<file path="src/rtl/truth_table_sweeper.sv">
// Purpose: steps {A,B,C} through all 8 vectors, captures y into an 8-bit truth table, compares it to EXPECTED.
// Latency: each vector is held SETTLE cycles; busy lasts 8*SETTLE cycles; done rises on the edge capturing vector 7.
// Backpressure: none; start is taken only in IDLE/DONE, start during a sweep is dropped, abort cancels a sweep.
//
// Ports:
//   clk, rst_n            clock, asynchronous active-low reset
//   start, abort          sweep request / synchronous cancel (abort wins over start)
//   A, B, C               registered stimulus, {A,B,C} = vector index
//   y                     combinational response of the function under test
//   busy, done            sweep running / sweep completed (level, held until next accepted start)
//   table_out             captured truth table, bit i = y at {A,B,C}=i
//   match, mismatch_mask  comparison against EXPECTED, qualified by done
module truth_table_sweeper #(
    parameter int unsigned SETTLE   = 2,
    parameter logic [7:0]  EXPECTED = 8'h32
) (
    input  logic       clk,
    input  logic       rst_n,
    input  logic       start,
    input  logic       abort,
    output logic       A,
    output logic       B,
    output logic       C,
    input  logic       y,
    output logic       busy,
    output logic       done,
    output logic [7:0] table_out,
    output logic       match,
    output logic [7:0] mismatch_mask
);

    localparam int WAIT_W = $clog2(SETTLE + 1);
    // Last wait count of a vector; y is sampled on this cycle's edge.
    localparam logic [WAIT_W-1:0] WAIT_LAST = WAIT_W'(SETTLE - 1);

    typedef enum logic [1:0] {
        IDLE  = 2'd0,
        SWEEP = 2'd1,
        DONE  = 2'd2
    } state_t;

    state_t              state;
    logic [2:0]          idx;
    logic [WAIT_W-1:0]   wait_cnt;
    logic [2:0]          abc;

    assign {A, B, C} = abc;

    always_ff @(posedge clk or negedge rst_n) begin
        if (!rst_n) begin
            state     <= IDLE;
            abc       <= 3'b000;
            busy      <= 1'b0;
            done      <= 1'b0;
            table_out <= 8'h00;
            idx       <= 3'd0;
            wait_cnt  <= '0;
        end else begin
            case (state)
                IDLE, DONE: begin
                    // start+abort together leaves everything untouched
                    if (start && !abort) begin
                        state     <= SWEEP;
                        busy      <= 1'b1;
                        done      <= 1'b0;
                        table_out <= 8'h00;
                        idx       <= 3'd0;
                        wait_cnt  <= '0;
                        abc       <= 3'b000;
                    end
                end
                SWEEP: begin
                    if (abort) begin
                        // partial table is kept; uncaptured bits were cleared at start
                        state    <= IDLE;
                        busy     <= 1'b0;
                        done     <= 1'b0;
                        abc      <= 3'b000;
                        idx      <= 3'd0;
                        wait_cnt <= '0;
                    end else if (wait_cnt != WAIT_LAST) begin
                        wait_cnt <= wait_cnt + 1'b1;
                    end else begin
                        table_out[idx] <= y;
                        wait_cnt       <= '0;
                        if (idx == 3'd7) begin
                            state <= DONE;
                            busy  <= 1'b0;
                            done  <= 1'b1;
                            abc   <= 3'b000;
                            idx   <= 3'd0;
                        end else begin
                            idx <= idx + 3'd1;
                            abc <= idx + 3'd1;
                        end
                    end
                end
                default: begin
                    state <= IDLE;
                    busy  <= 1'b0;
                    done  <= 1'b0;
                    abc   <= 3'b000;
                end
            endcase
        end
    end

    // Qualified by done so a partial or aborted table never reports a result.
    assign match         = done && (table_out == EXPECTED);
    assign mismatch_mask = done ? (table_out ^ EXPECTED) : 8'h00;

endmodule

</file>
<file path="config.mk">
export PLATFORM = asap7
export DESIGN_NAME = truth_table_sweeper
export DESIGN_NICKNAME = d
export VERILOG_FILES = /design/src/rtl/truth_table_sweeper.sv
export SDC_FILE = /design/constraint.sdc
export NUM_CORES = 1
export LEC_CHECK = 0
export CAP_MARGIN = 30
export CORE_MARGIN = 1.2
export CORE_UTILIZATION = 35
export CORNER = TC
export DETAILED_ROUTE_END_ITERATION = 10
export DONT_BUFFER_PORTS = 1
export PLACE_DENSITY_LB_ADDON = 0.3
export SYNTH_ARGS = -nofsm -noshare
export SYNTH_HDL_FRONTEND = slang
export SYNTH_SLANG_ARGS = --single-unit
</file>
<file path="constraint.sdc">
# times in ps, capacitances in fF
create_clock -name clk -period 210 [get_ports clk]
set_input_delay 21 -clock clk [delete_from_list [all_inputs] [get_ports clk]]
set_output_delay 21 -clock clk [all_outputs]
set_load 1 [all_outputs]
</file>
==> flow_summary.ini <==
[clock_tree]
cts_buffer_depth = 2
clkTransAtPathRegs_ps = 32
cts_buffers = 3
root_buffer = BUFx2
cts_tree = done
ctsHtreeMaxLevel = 1
clock-sinks = 18
clock_latency_ps = 45

[drt]
wl_per_cell_um = 1.739
drt_iter0_drc = 8
dr.pass1.iters = 2
drc = 0
vias = 1242
ant_nets = 0
via_per_inst = 6.118
wl_um = 353

[run_status]
violations = negative setup slack
status = finished with violations

[worst_setup_path]
worstSetupPathType = reg2out
worstPathRequired_ps = 189
cp-start-kind = register
worstPathArrival_ps = 198
endpoint_kind = output port
crit_fanout = 3

[synthesis]
synth.area.top_cells = DFFASRHQNx1, AO221x2, AND3x1
synth_common_cells = DFFASRHQNx1, INVx1, AND3x1, AO21x1
syn_inst = 115
ys_types = 29
synth_ff_type = DFFASRHQNx1
yosysSeqAreaShare_pct = 42.47
synth_seq_cells = 18
yosysTopAreaCell = DFFASRHQNx1
synth_top_area_share_pct = 42.47
syn_avg_cell_area_um2 = 0.1397
synthArstFlopShare_pct = 100.0
synth_warnings = 1
synthesis.area_um2 = 16.07

[timing]
fin_crit_ps = 219.1
hold_viol_final = 0
finalCritPeriodShare_pct = 104.3
setup_violations = 6
skew_ps = 3.376
rsz0062_at_grt = yes
fmax_mhz = 4564
fin_hold_ws_ps = 6.251
max_slew.worst_pin.slew_ps = 80.06
layout_setup_ws_ps = -9.127
drv_slew = 0
max-slew-margin-rel_pct = 74.98

[placement]
hpwl_um = 272
place_ws_ps = -2.961
port_buffers = 0
place_congestion = 0.5240
place_area_um2 = 19.23

[power]
power.density_nw_per_um2 = 22540
peakVddDrop_mv = 3.628
power_leakage_nw = 15.89

[global_route]
track_usage_pct = 5.096
grt_pass1_wl_um = 560
grt_max_degree = 19
grt_overflow = 0
grt_pass1_vias = 1147

[finish]
drive_above_1_share_pct = 37.42
fillCellCount = 215
fin_nets = 161
register_area_um2 = 6.823
final_area_um2 = 21.08
antenna_cells = 0
multi_input_area_um2 = 8.223
area_growth_pct = 31.22

[die]
coreArea_um2 = 43.39
rows = 24
dieArea_um2 = 84.18
design.portCount = 27
initial_core_util_pct = 37.03
die_w_um = 9.175
die_h_um = 9.175

[flow_run]
drv_cap = 0

[worst_hold_path]
worstHoldPathType = in2reg
-- per-stage QoR --
stage | cells | TNS, ps | power [W] | util (%)
4_1_cts | 202 | -27.52 | 0.0004630 | 47.51
5_1_grt | 203 | -111.4 | 0.0004948 | 48.59
3_3_place_gp | 189 | -7.511 | 0.0003684 | 44.32
2_1_floorplan | 132 | -11.06 | 0.0003125 | -
6_report | 203 | -18.47 | 0.0004752 | 48.59
3_5_place_dp | 189 | -16.46 | 0.0003691 | 44.32
-- area by class of cell --
class                           count  area share (%)
Tap cell                           48           6.639
Sequential cell                    18           32.37
Timing Repair Buffer               23           11.62
Tie cell                           18           3.734
Clock buffer                        4           1.867
Multi-Input combinational cell     72           39.00
Inverter                           20           4.772
-- routing by layer --
metal / vias up / wire length, um / share of wire, % / GRT usage [%]
M2: 698 / 134 / 38 / 10.36
M5: 0 / 14 / 4.0 / 1.879
M3: 63 / 174 / 49 / 10.50
M1: 464 / - / - / -
M6: 0 / 0 / 0 / 0
M7: - / 0 / 0 / 0
M4: 17 / 29 / 8.2 / 1.855
-- where the power goes --
part | internal (W) | switching [W]
Sequential | 0.000103 | 0.0000229
Clock | 0.0000307 | 0.0000321
Combinational | 0.000144 | 0.000143
Total | 0.000278 | 0.000198
-- flip-flops by register name (all words and copies together), names as in the netlist --
register	count
wait_cnt	2
done	1
state	1
idx	3
table_out	8
abc	3
-- path summary, 6_finish.rpt --
kind                                   start            to  slack [ps]  depth (start not counted)
worst min register to register   wait_cnt[1]   wait_cnt[1]          74                          2
worst min-delay path                   abort          done           6                          3
worst max register to register          done  table_out[0]          -3                          5
worst max-delay path            table_out[1]         match          -9                          3
max in group asynchronous              rst_n   wait_cnt[0]         174                          3
min in group asynchronous              rst_n        idx[2]          13                          3
-- critical path: stages, from the launching register on --
cell and delay (ps):
DFFASRHQNx1 71, INVx2 17, AND4x1 31, AND4x1 33
-- cells in the final DEF (no fill, tap or decap), types with 2 or more instances in the layout --
cell / instances
BUFx3: 12
BUFx2: 9
DFFASRHQNx1: 18
NOR2x1: 5
AO21x1: 9
AND2x4: 2
BUFx6f: 3
INVx2: 2
OA21x2: 2
AND4x1: 3
AND2x2: 6
AND3x1: 8
AO221x2: 6
OR3x1: 4
BUFx12f: 2
AND3x4: 2
AO221x1: 2
NOR3x1: 3
OA211x2: 4
NOR2x2: 3
NAND2x1: 4
TIEHIx1: 18
INVx1: 16
-- cell families (layout without fill, tap and decap cells) --
| group | count (synthesis) | count (layout) | synth area share, % |
|---|---|---|---|
| buf+inv | 24 | 47 | 8.621 |
| simple gates | 41 | 41 | 24.77 |
| flops | 18 | 18 | 42.47 |
| compound gates | 31 | 31 | 23.87 |
| other cells | 1 | 18 | 0.2722 |
-- repair_timing --
| item | 4_1_cts | 5_1_grt |
|---|---|---|
| endpoints found under the hold margin | 24 | 0 |
| setup endpoints to repair | 10 | 17 |
| hold buffers | 6 | 0 |
| pin swaps | 3 | 3 |
| resized for setup | 6 | 6 |
| setup buffers | 3 | 1 |
(Power assumes the default switching activity.)
